`src/rtl/seg_pkg.sv`:
```
// Shared types, constants and helpers for the multiplexed seven-segment display controller.
package seg_pkg;

  localparam logic [6:0] SEG_BLANK = 7'h7F;
  localparam logic [6:0] SEG_DASH  = 7'b0111111;

  typedef enum logic [1:0] {
    CONV_IDLE,
    CONV_SHIFT,
    CONV_DONE
  } conv_state_e;

  function automatic int bcd_width(input int digits);
    return 4 * digits;
  endfunction

  // Largest value representable in `digits` decimal digits, i.e. 10^digits - 1.
  function automatic logic [63:0] dec_max(input int digits);
    logic [63:0] v;
    v = 64'd1;
    for (int i = 0; i < digits; i++) v = v * 64'd10;
    return v - 64'd1;
  endfunction

  // Segment order is g..a, active-low.
  function automatic logic [6:0] seg_encode(input logic [3:0] code);
    case (code)
      4'h0: return 7'b1000000;
      4'h1: return 7'b1111001;
      4'h2: return 7'b0100100;
      4'h3: return 7'b0110000;
      4'h4: return 7'b0011001;
      4'h5: return 7'b0010010;
      4'h6: return 7'b0000010;
      4'h7: return 7'b1111000;
      4'h8: return 7'b0000000;
      4'h9: return 7'b0010000;
      4'hA: return 7'b0001000;
      4'hB: return 7'b0000011;
      4'hC: return 7'b1000110;
      4'hD: return 7'b0100001;
      4'hE: return 7'b0000110;
      default: return 7'b0001110;
    endcase
  endfunction

endpackage

```
`src/rtl/bin2bcd_seq.sv`:
```
// Sequential double-dabble converter: one input bit per cycle, DATA_W shift cycles,
// then a single DONE cycle in which bcd/overflow are valid.
module bin2bcd_seq
  import seg_pkg::*;
#(
  parameter int DATA_W = 16,
  parameter int DIGITS = 4
) (
  input  logic                  clk,
  input  logic                  reset,
  input  logic                  start,
  input  logic [DATA_W-1:0]     data,
  output logic                  busy,
  output logic                  done,
  output logic [4*DIGITS-1:0]   bcd,
  output logic                  overflow
);

  localparam int BCD_W = bcd_width(DIGITS);
  localparam int CNT_W = $clog2(DATA_W + 1);
  localparam logic [63:0] MAX_VAL = dec_max(DIGITS);

  conv_state_e       state, state_next;
  logic [DATA_W-1:0] shift_q;
  logic [BCD_W-1:0]  bcd_q;
  logic [BCD_W-1:0]  bcd_adj;
  logic [BCD_W:0]    bcd_shift;
  logic [CNT_W-1:0]  cnt_q;
  logic              ovf_q;

  // NOTE: always_comb uses blocking '=' and assigns every output a default first,
  // so later statements see earlier results and no latch can be inferred.
  always_comb begin
    state_next = state;
    case (state)
      CONV_IDLE:  if (start) state_next = CONV_SHIFT;
      CONV_SHIFT: if (cnt_q == CNT_W'(DATA_W - 1)) state_next = CONV_DONE;
      CONV_DONE:  state_next = start ? CONV_SHIFT : CONV_IDLE;
      default:    state_next = CONV_IDLE;
    endcase
  end

  always_comb begin
    bcd_adj = bcd_q;
    for (int d = 0; d < DIGITS; d++) begin
      if (bcd_q[4*d +: 4] >= 4'd5) bcd_adj[4*d +: 4] = bcd_q[4*d +: 4] + 4'd3;
    end
    bcd_shift = {bcd_adj, shift_q[DATA_W-1]};
  end

  // NOTE: sequential state uses non-blocking '<=' so every register samples
  // pre-edge values regardless of statement order.
  always_ff @(posedge clk) begin
    if (reset) begin
      state   <= CONV_IDLE;
      shift_q <= '0;
      bcd_q   <= '0;
      cnt_q   <= '0;
      ovf_q   <= 1'b0;
    end else begin
      state <= state_next;
      if (start && state != CONV_SHIFT) begin
        shift_q <= data;
        bcd_q   <= '0;
        cnt_q   <= '0;
        ovf_q   <= (64'(data) > MAX_VAL);
      end else if (state == CONV_SHIFT) begin
        shift_q <= shift_q << 1;
        bcd_q   <= bcd_shift[BCD_W-1:0];
        cnt_q   <= cnt_q + 1'b1;
        // A digit carried out of the top means the value did not fit either.
        ovf_q   <= ovf_q | bcd_shift[BCD_W];
      end
    end
  end

  assign busy     = (state != CONV_IDLE);
  assign done     = (state == CONV_DONE);
  assign bcd      = bcd_q;
  assign overflow = ovf_q;

endmodule

```
`src/rtl/seg_display_ctrl.sv`:
```
// N-digit multiplexed seven-segment controller: latches a value in hex or decimal,
// scans the anodes at REFRESH_DIV cycles per digit and drives registered pins.
module seg_display_ctrl
  import seg_pkg::*;
#(
  parameter int DIGITS      = 4,
  parameter int DATA_W      = 16,
  parameter int REFRESH_DIV = 100000,
  parameter int LZ_BLANK    = 1
) (
  input  logic              clk,
  input  logic              reset,
  input  logic [DATA_W-1:0] data,
  input  logic              load,
  input  logic              mode,
  input  logic [DIGITS-1:0] dp_mask,
  input  logic              blank,
  output logic              busy,
  output logic [6:0]        seg,
  output logic              dp,
  output logic [DIGITS-1:0] an
);

  localparam int BCD_W = bcd_width(DIGITS);
  localparam int EXT_W = (DATA_W > BCD_W) ? DATA_W : BCD_W;
  localparam int CNT_W = $clog2(REFRESH_DIV);
  localparam int IDX_W = (DIGITS > 1) ? $clog2(DIGITS) : 1;

  logic [CNT_W-1:0]           refresh_q;
  logic [IDX_W-1:0]           idx_q;
  logic [DIGITS-1:0][3:0]     digits_q;
  logic [DIGITS-1:0]          blank_q;
  logic                       ovf_q;

  logic                       conv_busy, conv_done, conv_ovf;
  logic [BCD_W-1:0]           conv_bcd;
  logic [DIGITS-1:0]          lz;
  logic                       higher_nz;
  logic [EXT_W-1:0]           data_ext;
  logic                       accept, hex_load, dec_load;

  logic [6:0]                 seg_next;
  logic                       dp_next;
  logic [DIGITS-1:0]          an_next;

  // A load landing on the DONE cycle is accepted: busy falls on that same edge.
  assign accept   = load & (~conv_busy | conv_done);
  assign hex_load = accept & ~mode;
  assign dec_load = accept & mode;
  assign data_ext = EXT_W'(data);
  assign busy     = conv_busy;

  bin2bcd_seq #(
    .DATA_W (DATA_W),
    .DIGITS (DIGITS)
  ) u_bin2bcd (
    .clk      (clk),
    .reset    (reset),
    .start    (dec_load),
    .data     (data),
    .busy     (conv_busy),
    .done     (conv_done),
    .bcd      (conv_bcd),
    .overflow (conv_ovf)
  );

  // Leading-zero flags: digit i blanks when it and every digit above it are zero.
  always_comb begin
    lz        = '0;
    higher_nz = 1'b0;
    for (int i = DIGITS - 1; i >= 1; i--) begin
      if (conv_bcd[4*i +: 4] != 4'd0) higher_nz = 1'b1;
      lz[i] = (LZ_BLANK != 0) && !higher_nz;
    end
  end

  always_ff @(posedge clk) begin
    if (reset) begin
      digits_q <= '0;
      blank_q  <= '0;
      ovf_q    <= 1'b0;
    end else if (hex_load) begin
      for (int i = 0; i < DIGITS; i++) digits_q[i] <= data_ext[4*i +: 4];
      blank_q <= '0;
      ovf_q   <= 1'b0;
    end else if (conv_done) begin
      digits_q <= conv_bcd;
      blank_q  <= lz;
      ovf_q    <= conv_ovf;
    end
  end

  always_ff @(posedge clk) begin
    if (reset) begin
      refresh_q <= '0;
      idx_q     <= '0;
    end else if (refresh_q == CNT_W'(REFRESH_DIV - 1)) begin
      refresh_q <= '0;
      idx_q     <= (idx_q == IDX_W'(DIGITS - 1)) ? '0 : idx_q + 1'b1;
    end else begin
      refresh_q <= refresh_q + 1'b1;
    end
  end

  always_comb begin
    an_next  = ~(DIGITS'(1) << idx_q);
    dp_next  = ~dp_mask[idx_q];
    seg_next = seg_encode(digits_q[idx_q]);
    if (ovf_q)               seg_next = SEG_DASH;
    else if (blank_q[idx_q]) seg_next = SEG_BLANK;
    if (blank) begin
      an_next  = '1;
      dp_next  = 1'b1;
      seg_next = SEG_BLANK;
    end
  end

  always_ff @(posedge clk) begin
    if (reset) begin
      an  <= '1;
      seg <= SEG_BLANK;
      dp  <= 1'b1;
    end else begin
      an  <= an_next;
      seg <= seg_next;
      dp  <= dp_next;
    end
  end

endmodule

```
`config.mk`:
```
export PLATFORM = asap7
export DESIGN_NAME = seg_display_ctrl
export DESIGN_NICKNAME = d
export VERILOG_FILES = /design/src/rtl/seg_pkg.sv /design/src/rtl/bin2bcd_seq.sv /design/src/rtl/seg_display_ctrl.sv
export SDC_FILE = /design/constraint.sdc
export NUM_CORES = 1
export LEC_CHECK = 0
export BUFFER_PORTS_ARGS = -buffer_cell BUFx2_ASAP7_75t_R
export CORE_AREA = 1 1 11.9 12.1
export CORNER = BC
export CTS_CLUSTER_DIAMETER = 20
export DETAILED_ROUTE_END_ITERATION = 7
export DIE_AREA = 0 0 12.9 13.1
export GPL_TIMING_DRIVEN = 0
export HOLD_SLACK_MARGIN = 12.0
export PLACE_DENSITY = 0.92
export SETUP_SLACK_MARGIN = 20.0
export SLEW_MARGIN = 20
export SYNTH_ARGS = -nofsm -noshare
export SYNTH_HDL_FRONTEND = slang
export SYNTH_SLANG_ARGS = --single-unit
```
`constraint.sdc`:
```
# times in ps, capacitances in fF
create_clock -name clk -period 280 [get_ports clk]
set_clock_uncertainty 5 [all_clocks]
set_input_delay 56 -clock clk [delete_from_list [all_inputs] [get_ports clk]]
set_output_delay 56 -clock clk [all_outputs]
set_load 1 [all_outputs]
```
==> impl_results.html, run 1 <==
<table>
<tr><th>Metric</th><th>Value</th></tr>
<tr><th colspan="2">Clocking</th></tr>
<tr><td>TritonCTS clock tree</td><td>done</td></tr>
<tr><td>Setup bufs post-CTS</td><td>0</td></tr>
<tr><td>Clock Tree Root</td><td>BUFx4</td></tr>
<tr><td>CTS resizes</td><td>0</td></tr>
<tr><td>Hold buffers post-CTS</td><td>0</td></tr>
<tr><td>Deepest clock path buffer count</td><td>2</td></tr>
<tr><td>TritonCTS buffer count</td><td>9</td></tr>
<tr><td>Deepest level of the CTS H-tree</td><td>3</td></tr>
<tr><td>Clock latency at the later pin of the worst-skew pair</td><td>51 ps</td></tr>
<tr><td>Clock-pin slew on the worst setup and hold paths</td><td>22 ps</td></tr>
<tr><td>Clock net sink count</td><td>91</td></tr>
<tr><th colspan="2">Die</th></tr>
<tr><td>Height of the die</td><td>roughly 13 um</td></tr>
<tr><td>Ports</td><td>38</td></tr>
<tr><td>Area of the core</td><td>around 120 sq um</td></tr>
<tr><td>Die Width</td><td>approximately 13 um</td></tr>
<tr><td>Effective utilization at floorplan</td><td>between 60% and 70%</td></tr>
<tr><td>Die area</td><td>169 sq um</td></tr>
<tr><td>Num rows</td><td>40</td></tr>
<tr><th colspan="2">Synthesis</th></tr>
<tr><td>Post-synthesis share of cell area spent on xor and xnor gates</td><td>around 3.2%</td></tr>
<tr><td>Cells after synthesis</td><td>around 530</td></tr>
<tr><td>Number of register bits inferred by synthesis</td><td>91</td></tr>
<tr><td>Share of the synthesized area in compound gates (AO/OA/AOI/OAI)</td><td>28.6%</td></tr>
<tr><td>Yosys warns</td><td>1</td></tr>
<tr><td>Mean instance size in the synthesized netlist</td><td>between 0.1 and 0.15 sq um</td></tr>
<tr><td>Post-synthesis share of cell area spent on and, or, nand and nor gates</td><td>a little under a quarter</td></tr>
<tr><td>Adder-Cell Fraction of Synth Area</td><td>less than 1%</td></tr>
<tr><td>Count of distinct cell types in the synthesized netlist</td><td>36</td></tr>
<tr><td>Cell Area, Synth</td><td>70.9 sq um</td></tr>
<tr><td>Net Count, Synth</td><td>558</td></tr>
<tr><td>Sequential cell area fraction in the yosys report</td><td>a little under two fifths</td></tr>
<tr><td>Main combinational cell family by area after synthesis</td><td>compound AO/OA/AOI/OAI gates</td></tr>
<tr><th colspan="2">Critical path</th></tr>
<tr><td>Largest driver fanout on the critical path</td><td>10</td></tr>
<tr><td>Crit path arrival time</td><td>~190 ps</td></tr>
<tr><td>Endpoint of the worst-slack reg-to-reg timing path</td><td>refresh_q[15]$_SDFF_PP0_</td></tr>
<tr><td>Minimum setup slack among reg-to-reg paths</td><td>approximately 37 ps</td></tr>
<tr><td>Number of cells on the worst reg-to-reg path</td><td>6</td></tr>
<tr><td>Launch point of the critical path</td><td>u_bin2bcd.state[1]$_SDFFE_PP0P_</td></tr>
<tr><td>Critical path capture point type</td><td>primary output</td></tr>
<tr><td>Kind of start point of the critical path</td><td>flop</td></tr>
<tr><td>Data required time of the critical path</td><td>219 ps</td></tr>
<tr><td>Start of the worst register-to-register path</td><td>refresh_q[0]$_SDFF_PP0_</td></tr>
<tr><td>Critical setup path kind</td><td>reg2out</td></tr>
<tr><th colspan="2">Worst hold path</th></tr>
<tr><td>Worst Min Path Start</td><td>data[0]</td></tr>
<tr><td>Cell depth of the worst min-delay path</td><td>3</td></tr>
<tr><td>Worst hold path type</td><td>in2reg</td></tr>
<tr><td>WHS Endpoint</td><td>u_bin2bcd.shift_q[0]$_SDFFE_PP0P_</td></tr>
<tr><th colspan="2">Status</th></tr>
<tr><td>Outcome</td><td>completed</td></tr>
<tr><th colspan="2">Power</th></tr>
<tr><td>Switching Power</td><td>between 0.2 and 0.3 mW</td></tr>
<tr><td>Internal</td><td>roughly 0.75 mW</td></tr>
<tr><td>Switching fraction of total power</td><td>between 20% and 30%</td></tr>
<tr><td>Ratio of total power to cell area</td><td>13,100 nW/um^2</td></tr>
<tr><td>Proportion of power drawn by combinational gates</td><td>a little over an eighth</td></tr>
<tr><td>Total power consumption of the routed design</td><td>1.02 mW</td></tr>
<tr><td>Part of the power in the clock network</td><td>a little over a third</td></tr>
<tr><td>Share of power burned in registers</td><td>51.4%</td></tr>
<tr><td>LEAKAGE</td><td>~49 nW</td></tr>
<tr><td>Largest vdd supply drop</td><td>0.00573 V</td></tr>
<tr><th colspan="2">Finish</th></tr>
<tr><td>Count of inserted antenna diode cells</td><td>0</td></tr>
<tr><td>Final Instance Count excl. Fillers</td><td>666</td></tr>
<tr><td>Number of fillers in the final layout</td><td>around 550</td></tr>
<tr><td>Final core utilization</td><td>about two thirds</td></tr>
<tr><td>Leading cell type in the layout, fill and taps excluded</td><td>DFFHQNx1</td></tr>
<tr><td>Share of cells above drive strength 1</td><td>between 30% and 40%</td></tr>
<tr><td>Area growth syn-to-layout</td><td>10.1%</td></tr>
<tr><td>Area of all placed cells without fillers</td><td>78.0 sq um</td></tr>
<tr><td>Highest-count cells in the layout ignoring fill and taps</td><td>DFFHQNx1 (91), BUFx2 (72), INVx1 (45)</td></tr>
<tr><td>Final-stage net count</td><td>roughly 610</td></tr>
<tr><th colspan="2">Global route</th></tr>
<tr><td>Total congestion overflow after global routing</td><td>0</td></tr>
<tr><td>Largest net degree at the start of global routing</td><td>17</td></tr>
<tr><td>Via count of the first global-routing pass</td><td>about 4.8k</td></tr>
<tr><td>Global-route usage over all layers</td><td>10.0%</td></tr>
<tr><td>First-pass GRT wire length</td><td>between 2000 and 2500 um</td></tr>
<tr><th colspan="2">Timing</th></tr>
<tr><td>Final setup violating endpoints</td><td>0</td></tr>
<tr><td>Period Utilization, post-route</td><td>87.9%</td></tr>
<tr><td>Minimum clock period after layout</td><td>around 250 ps</td></tr>
<tr><td>Total count of hold-check failures in the final report</td><td>0</td></tr>
<tr><td>Unrepaired setup endpoints after global routing</td><td>false</td></tr>
<tr><td>Final total negative setup slack</td><td>0 ps</td></tr>
<tr><td>Final setup margin</td><td>33.8 ps</td></tr>
<tr><td>Relative slew slack</td><td>around 77%</td></tr>
<tr><td>Worst Hold Margin</td><td>approximately 18 ps</td></tr>
<tr><td>Final-report max-slew violation count</td><td>0</td></tr>
<tr><td>Slew @ Worst Pin</td><td>72.2 ps</td></tr>
<tr><td>FMAX</td><td>just over 4000 MHz</td></tr>
<tr><th colspan="2">Route</th></tr>
<tr><td>Number of iterations in the first detailed-routing pass</td><td>6</td></tr>
<tr><td>Post-route DRC violation count</td><td>0</td></tr>
<tr><td>Aggregate routed wire length</td><td>roughly 1300 um</td></tr>
<tr><td>Total vias in the final route</td><td>between 5k and 6k</td></tr>
<tr><td>Average detailed-routed wire length per instance</td><td>about 2 um</td></tr>
<tr><td>Number of violations reported at the end of detailed-routing iteration 0</td><td>120</td></tr>
<tr><td>Number of antenna-violating nets in the routed design</td><td>0</td></tr>
<tr><td>Vias per Instance</td><td>7.57</td></tr>
<tr><th colspan="2">Placed design</th></tr>
<tr><td>Post-placement setup slack</td><td>between 30 and 40 ps</td></tr>
<tr><td>GPL Wtd Cong</td><td>0.579</td></tr>
<tr><td>IO Port Bufs</td><td>37</td></tr>
<tr><td>DP Cell Count</td><td>between 600 and 700</td></tr>
<tr><td>Area after detailed placement</td><td>~76 sq um</td></tr>
<tr><td>Detailed Place HPWL</td><td>between 900 and 1000 um</td></tr>
<tr><th colspan="2">Run</th></tr>
<tr><td>Max capacitance violation total</td><td>0</td></tr>
</table>
cells by family after synthesis:
kind of cell | count (synthesis)
buffers and inverters | 82
flip-flops | 91
adder cells (fa/ha/maj) | 1
AND/OR/NAND/NOR | 186
AO/OA/AOI/OAI | 159
XOR/XNOR | 14
worst max-delay path, cell delays in order, from the launching register on:
cell	delay, ps
DFFHQNx1	49
BUFx2	28
BUFx2	27
NAND2x1	14
BUFx2	15
power groups by stage:
stage               combinational, mW  clock [mW]  sequential, mW
finish                          0.139       0.358           0.527
global route                    0.146       0.373           0.527
CTS                             0.139       0.358           0.526
detailed placement              0.138           0           0.546
global placement                0.136           0           0.545
floorplan                       0.112           0           0.544
flip-flops by register name, indices dropped and copies added (netlist names):
signal	count
u_bin2bcd.shift_q	16
u_bin2bcd.bcd	16
idx_q	2
ovf_q	1
blank_q	3
seg	7
dp	1
u_bin2bcd.overflow	1
an	4
digits_q	16
u_bin2bcd.state	2
u_bin2bcd.cnt_q	5
refresh_q	17
Yosys cell counts:
cell type / n / area share [%]
INVx1: 45 / 2.8
OR4x1: 10 / 1.4
AOI211x1: 25 / 6.2
AND5x1: 2 / 0.33
OR3x1: 20 / 2.5
AO211x2: 10 / 3.3
OR5x1: 4 / 0.66
XOR2x2: 9 / 2.0
AO31x2: 1 / 0.33
OR5x2: 1 / 0.19
AO33x2: 1 / 0.21
AOI22x1: 2 / 0.41
AND2x4: 2 / 0.41
OAI21x1: 13 / 2.1
MAJx2: 1 / 0.19
XNOR2x2: 5 / 1.1
OR4x2: 2 / 0.33
AO32x1: 16 / 2.6
AO21x1: 33 / 4.1
OR3x4: 1 / 0.19
AND2x2: 41 / 5.1
AND4x1: 5 / 0.72
BUFx6f: 1 / 0.21
NAND2x1: 34 / 4.2
AND3x2: 1 / 0.14
BUFx2: 35 / 3.6
OA211x2: 19 / 3.1
OA21x2: 25 / 3.6
DFFHQNx1: 91 / 37
AOI21x1: 6 / 0.99
NOR2x1: 23 / 2.8
AO221x1: 4 / 0.82
INVx2: 1 / 0.082
OA22x2: 4 / 0.82
AND3x1: 35 / 4.3
OR2x2: 5 / 0.62
layout make-up:
type                    instances  area [sq um]  area share, %
plain buffers                  36          2.70           3.46
repair buffers                 37          2.70           3.46
flip-flops and latches         91          26.5           34.0
inverters                      46          2.03           2.60
multi-input cells             360          39.6           50.7
well taps                      80          2.33           2.99
clock inverters                 4         0.437          0.561
clock buffers                  12          1.71           2.19
per-layer routing:
layer | vias to the layer above | wire length (um) | GRT usage [%]
M6 | 0 | 0 | 0
M7 | - | 0 | 0
M2 | 2684 | 465 | 22.0
M4 | 35 | 144 | 2.65
M5 | 0 | 36 | 3.30
M3 | 331 | 671 | 21.0
M1 | 1992 | - | -
how the worst max path moves through the flow:
stage / end / slack [ps] / cells past startpoint
global route: busy / 27 / 4
floorplan: refresh_q[15]$_SDFF_PP0_ / 42 / 6
CTS: busy / 34 / 4
detailed placement: refresh_q[15]$_SDFF_PP0_ / 33 / 6
global placement: refresh_q[15]$_SDFF_PP0_ / 35 / 6
finish: busy / 34 / 4
(Power assumes the default switching activity.)
==> inputs of run 2 (changes only) <==
SETUP_SLACK_MARGIN = not set   (was 20.0)
SYNTH_HIERARCHICAL = 1   (was not set)
SYNTH_MINIMUM_KEEP_SIZE = 0   (was not set)
==> run 2 against run 1 <==
Sequential power up 3%. Largest cell class unchanged. Power up 3.9%. Clock-buffer cell count up 2. Highest routed layer unchanged. Die area unchanged. Register-to-register slack worse by 24 ps. Final cell count down 0.45%. Synthesized area down 0.58%. Global-route usage down 0.35 points. Core utilization down 0.44 points. Maximum frequency down 8.0%. Clock power down 3%. Non-clock buffer count down 5. Critical path type is now reg2reg.
==> impl_results.html, run 2 <==
<table>
<tr><th>Metric</th><th>Value</th></tr>
<tr><th colspan="2">Status</th></tr>
<tr><td>Outcome</td><td>completed (unchanged)</td></tr>
<tr><th colspan="2">Clocking</th></tr>
<tr><td>TritonCTS buffer count</td><td>9 (unchanged)</td></tr>
<tr><td>Clock-pin slew on the worst setup and hold paths</td><td>20 ps (was 22 ps)</td></tr>
<tr><td>Clock net sink count</td><td>91 (unchanged)</td></tr>
<tr><td>Deepest clock path buffer count</td><td>2 (unchanged)</td></tr>
<tr><td>Clock Tree Root</td><td>BUFx4 (unchanged)</td></tr>
<tr><td>Deepest level of the CTS H-tree</td><td>3 (unchanged)</td></tr>
<tr><td>TritonCTS clock tree</td><td>done (unchanged)</td></tr>
<tr><td>CTS resizes</td><td>0 (unchanged)</td></tr>
<tr><td>Setup bufs post-CTS</td><td>0 (unchanged)</td></tr>
<tr><td>Clock latency at the later pin of the worst-skew pair</td><td>49 ps (was 51 ps)</td></tr>
<tr><th colspan="2">Timing</th></tr>
<tr><td>Final total negative setup slack</td><td>0 ps (unchanged)</td></tr>
<tr><td>Final setup violating endpoints</td><td>0 (unchanged)</td></tr>
<tr><td>FMAX</td><td>3740 MHz (was 4060 MHz)</td></tr>
<tr><td>Minimum clock period after layout</td><td>268 ps (was 246 ps)</td></tr>
<tr><td>Unrepaired setup endpoints after global routing</td><td>false (unchanged)</td></tr>
<tr><td>Period Utilization, post-route</td><td>95.6% (was 87.9%)</td></tr>
<tr><td>Worst Hold Margin</td><td>22.6 ps (was 18.0 ps)</td></tr>
<tr><td>Final-report max-slew violation count</td><td>0 (unchanged)</td></tr>
<tr><td>Total count of hold-check failures in the final report</td><td>0 (unchanged)</td></tr>
<tr><td>Slew @ Worst Pin</td><td>63.0 ps (was 72.2 ps)</td></tr>
<tr><td>Final setup margin</td><td>12.3 ps (was 33.8 ps)</td></tr>
<tr><td>Relative slew slack</td><td>80.3% (was 77.4%)</td></tr>
<tr><th colspan="2">Synthesis</th></tr>
<tr><td>Post-synthesis share of cell area spent on xor and xnor gates</td><td>1.16% (was 3.17%)</td></tr>
<tr><td>Cells after synthesis</td><td>531 (was 533)</td></tr>
<tr><td>Mean instance size in the synthesized netlist</td><td>0.133 sq um (about the same)</td></tr>
<tr><td>Adder-Cell Fraction of Synth Area</td><td>0.186% (was 0.185%)</td></tr>
<tr><td>Leading cell types by count after synthesis</td><td>DFFHQNx1 (91), OA211x2 (51), NAND2x1 (50) (was DFFHQNx1 (91), INVx1 (45), AND2x2 (41))</td></tr>
<tr><td>Sequential cell area fraction in the yosys report</td><td>37.7% (was 37.4%)</td></tr>
<tr><td>Flip-flop cell with the highest count after synthesis</td><td>DFFHQNx1 (unchanged)</td></tr>
<tr><td>Synth top area share</td><td>37.7% (was 37.4%)</td></tr>
<tr><td>Cell taking the most area after synthesis</td><td>DFFHQNx1 (unchanged)</td></tr>
<tr><td>Net Count, Synth</td><td>556 (was 558)</td></tr>
<tr><td>Post-synthesis share of cell area spent on and, or, nand and nor gates</td><td>25.8% (was 23.9%)</td></tr>
<tr><td>Async SR Flop Fraction</td><td>0% (unchanged)</td></tr>
<tr><td>Dominant cells by area after synthesis</td><td>DFFHQNx1 (38%), OA211x2 (8.4%), NAND2x1 (6.2%) (was DFFHQNx1 (37%), AOI211x1 (6.2%), AND2x2 (5.1%))</td></tr>
<tr><td>Share of the synthesized area in compound gates (AO/OA/AOI/OAI)</td><td>28.4% (was 28.6%)</td></tr>
<tr><td>Yosys warns</td><td>33 (was 1)</td></tr>
<tr><td>Count of distinct cell types in the synthesized netlist</td><td>38 (was 36)</td></tr>
<tr><td>Cell Area, Synth</td><td>70.5 sq um (was 70.9 sq um)</td></tr>
<tr><td>Count leader, synth</td><td>DFFHQNx1 (unchanged)</td></tr>
<tr><td>Main combinational cell family by area after synthesis</td><td>compound AO/OA/AOI/OAI gates (unchanged)</td></tr>
<tr><td>Number of register bits inferred by synthesis</td><td>91 (unchanged)</td></tr>
<tr><th colspan="2">Die</th></tr>
<tr><td>Num rows</td><td>40 (unchanged)</td></tr>
<tr><td>Die Width</td><td>12.9 um (unchanged)</td></tr>
<tr><td>Effective utilization at floorplan</td><td>60.1% (was 60.4%)</td></tr>
<tr><td>Height of the die</td><td>13.1 um (unchanged)</td></tr>
<tr><td>Die area</td><td>169 sq um (unchanged)</td></tr>
<tr><td>Area of the core</td><td>117 sq um (unchanged)</td></tr>
<tr><td>Ports</td><td>38 (unchanged)</td></tr>
<tr><th colspan="2">Critical path</th></tr>
<tr><td>Critical setup path kind</td><td>reg2reg (was reg2out)</td></tr>
<tr><td>Kind of start point of the critical path</td><td>flop (unchanged)</td></tr>
<tr><td>Crit path arrival time</td><td>298 ps (was 185 ps)</td></tr>
<tr><td>Critical path capture point type</td><td>flop (was primary output)</td></tr>
<tr><td>Largest driver fanout on the critical path</td><td>19 (was 10)</td></tr>
<tr><td>Data required time of the critical path</td><td>311 ps (was 219 ps)</td></tr>
<tr><th colspan="2">Placed design</th></tr>
<tr><td>IO Port Bufs</td><td>36 (was 37)</td></tr>
<tr><td>Detailed Place HPWL</td><td>999 um (was 993 um)</td></tr>
<tr><td>Post-placement setup slack</td><td>3.84 ps (was 33.0 ps)</td></tr>
<tr><td>Area after detailed placement</td><td>75.4 sq um (was 75.9 sq um)</td></tr>
<tr><td>GPL Wtd Cong</td><td>0.646 (was 0.579)</td></tr>
<tr><th colspan="2">Route</th></tr>
<tr><td>Vias per Instance</td><td>7.58 (was 7.57)</td></tr>
<tr><td>Aggregate routed wire length</td><td>1310 um (was 1320 um)</td></tr>
<tr><td>Post-route DRC violation count</td><td>0 (unchanged)</td></tr>
<tr><td>Number of antenna-violating nets in the routed design</td><td>0 (unchanged)</td></tr>
<tr><td>Average detailed-routed wire length per instance</td><td>1.97 um (was 1.98 um)</td></tr>
<tr><td>Routed length on M2</td><td>454 um (was 465 um)</td></tr>
<tr><td>Number of violations reported at the end of detailed-routing iteration 0</td><td>123 (was 120)</td></tr>
<tr><td>Total vias in the final route</td><td>5,026 (was 5,042)</td></tr>
<tr><td>Total length of routed M4 wires</td><td>129 um (was 144 um)</td></tr>
<tr><td>Routed length on M3</td><td>698 um (was 671 um)</td></tr>
<tr><td>Number of iterations in the first detailed-routing pass</td><td>4 (was 6)</td></tr>
<tr><th colspan="2">Power</th></tr>
<tr><td>Total power consumption of the routed design</td><td>1.06 mW (was 1.02 mW)</td></tr>
<tr><td>Largest vdd supply drop</td><td>0.00795 V (was 0.00573 V)</td></tr>
<tr><td>Ratio of total power to cell area</td><td>13,700 nW/um^2 (was 13,100 nW/um^2)</td></tr>
<tr><td>LEAKAGE</td><td>48.2 nW (was 49.2 nW)</td></tr>
<tr><th colspan="2">Finish</th></tr>
<tr><td>Share of cells above drive strength 1</td><td>37.2% (about the same)</td></tr>
<tr><td>Number of flip-flops in the largest register</td><td>17 (unchanged)</td></tr>
<tr><td>Highest-count cells in the layout ignoring fill and taps</td><td>DFFHQNx1 (91), BUFx2 (62), OA211x2 (51) (was DFFHQNx1 (91), BUFx2 (72), INVx1 (45))</td></tr>
<tr><td>Leading cell type in the layout, fill and taps excluded</td><td>DFFHQNx1 (unchanged)</td></tr>
<tr><td>Area growth syn-to-layout</td><td>10.0% (was 10.1%)</td></tr>
<tr><td>Area of all placed cells without fillers</td><td>77.5 sq um (was 78.0 sq um)</td></tr>
<tr><td>Final-stage net count</td><td>603 (was 606)</td></tr>
<tr><td>Count of inserted antenna diode cells</td><td>0 (unchanged)</td></tr>
<tr><td>Register containing the most flip-flops in the final layout</td><td>refresh_q (unchanged)</td></tr>
<tr><th colspan="2">Global route</th></tr>
<tr><td>First-pass GRT wire length</td><td>2170 um (was 2200 um)</td></tr>
<tr><td>Largest net degree at the start of global routing</td><td>20 (was 17)</td></tr>
<tr><td>Global-route usage over all layers</td><td>9.69% (was 10.0%)</td></tr>
<tr><td>Via count of the first global-routing pass</td><td>4,872 (was 4,767)</td></tr>
<tr><td>Total congestion overflow after global routing</td><td>0 (unchanged)</td></tr>
<tr><th colspan="2">Worst hold path</th></tr>
<tr><td>Worst hold path type</td><td>in2reg (unchanged)</td></tr>
<tr><th colspan="2">Run</th></tr>
<tr><td>Max capacitance violation total</td><td>0 (unchanged)</td></tr>
</table>
==> run 2: worst max-delay path, cell delays in order (launching register included) <==
cell,delay [ps]
DFFHQNx1,43
BUFx3,23
AND2x2,22
BUFx2,36
OA211x2,29
BUFx3,19
BUFx3,26
NAND2x1,8
OA211x2,28
AOI211x1,11
==> run 2: cells by family (layout without fill, tap and decap cells) <==
| group | count (synthesis) | after routing |
|---|---|---|
| AOI/OAI and AO/OA | 157 | 157 |
| xor gates and xnor gates | 5 | 5 |
| adders and majority gates | 1 | 1 |
| buffers and inverters | 80 | 132 |
| DFF | 91 | 91 |
| and+or+nand+nor | 197 | 197 |
==> run 2: what timing repair did <==
item | CTS | global route
hold buffers | 0 | 1
setup endpoints to repair | 3 | 0
hold endpoints to repair | 0 | 4
==> run 2: metrics by stage <==
step,cells,util [%]
2_1_floorplan,531,-
3_3_place_gp,647,64.3
3_5_place_dp,647,64.3
4_1_cts,662,66.1
5_1_grt,663,66.1
6_report,663,66.1
==> run 2: final cells by class <==
class                      instances  area [sq um]
fill                             520          39.7
multi-input combinational        360          39.1
sequential                        91          26.5
timing repair buffer              37          2.70
buffer                            31          2.55
tap                               80          2.33
inverter                          48          2.17
clock buffer                      14          1.97
clock inverter                     2         0.146
==> run 2: path summary, 6_finish.rpt <==
| check | from | endpoint | slack (ps) | cells past startpoint |
|---|---|---|---|---|
| min reg2reg | u_bin2bcd/shift_q[10]$_SDFFE_PP0P_ | u_bin2bcd/shift_q[11]$_SDFFE_PP0P_ | 33 | 1 |
| max | u_bin2bcd/state[0]$_SDFFE_PP0P_ | u_bin2bcd/shift_q[13]$_SDFFE_PP0P_ | 12 | 9 |
| min | data[9] | digits_q[9]$_SDFFE_PP0P_ | 23 | 2 |
| max reg2reg | u_bin2bcd/state[0]$_SDFFE_PP0P_ | u_bin2bcd/shift_q[13]$_SDFFE_PP0P_ | 12 | 9 |
==> run 2: metal layers <==
metal	vias to the layer above	global-route usage, %	share of wire, %
M1	1990	-	-
M2	2668	20.8	35
M3	345	21.3	53
M4	23	3.03	9.9
M5	0	1.84	1.8
M6	0	0	0
M7	-	0	0
==> run 2: where the power goes <==
group	internal, mW	switching (mW)	total (mW)
clock	0.185	0.164	0.349
sequential	0.520	0.0205	0.541
combinational	0.0883	0.0863	0.175
total	0.793	0.271	1.06
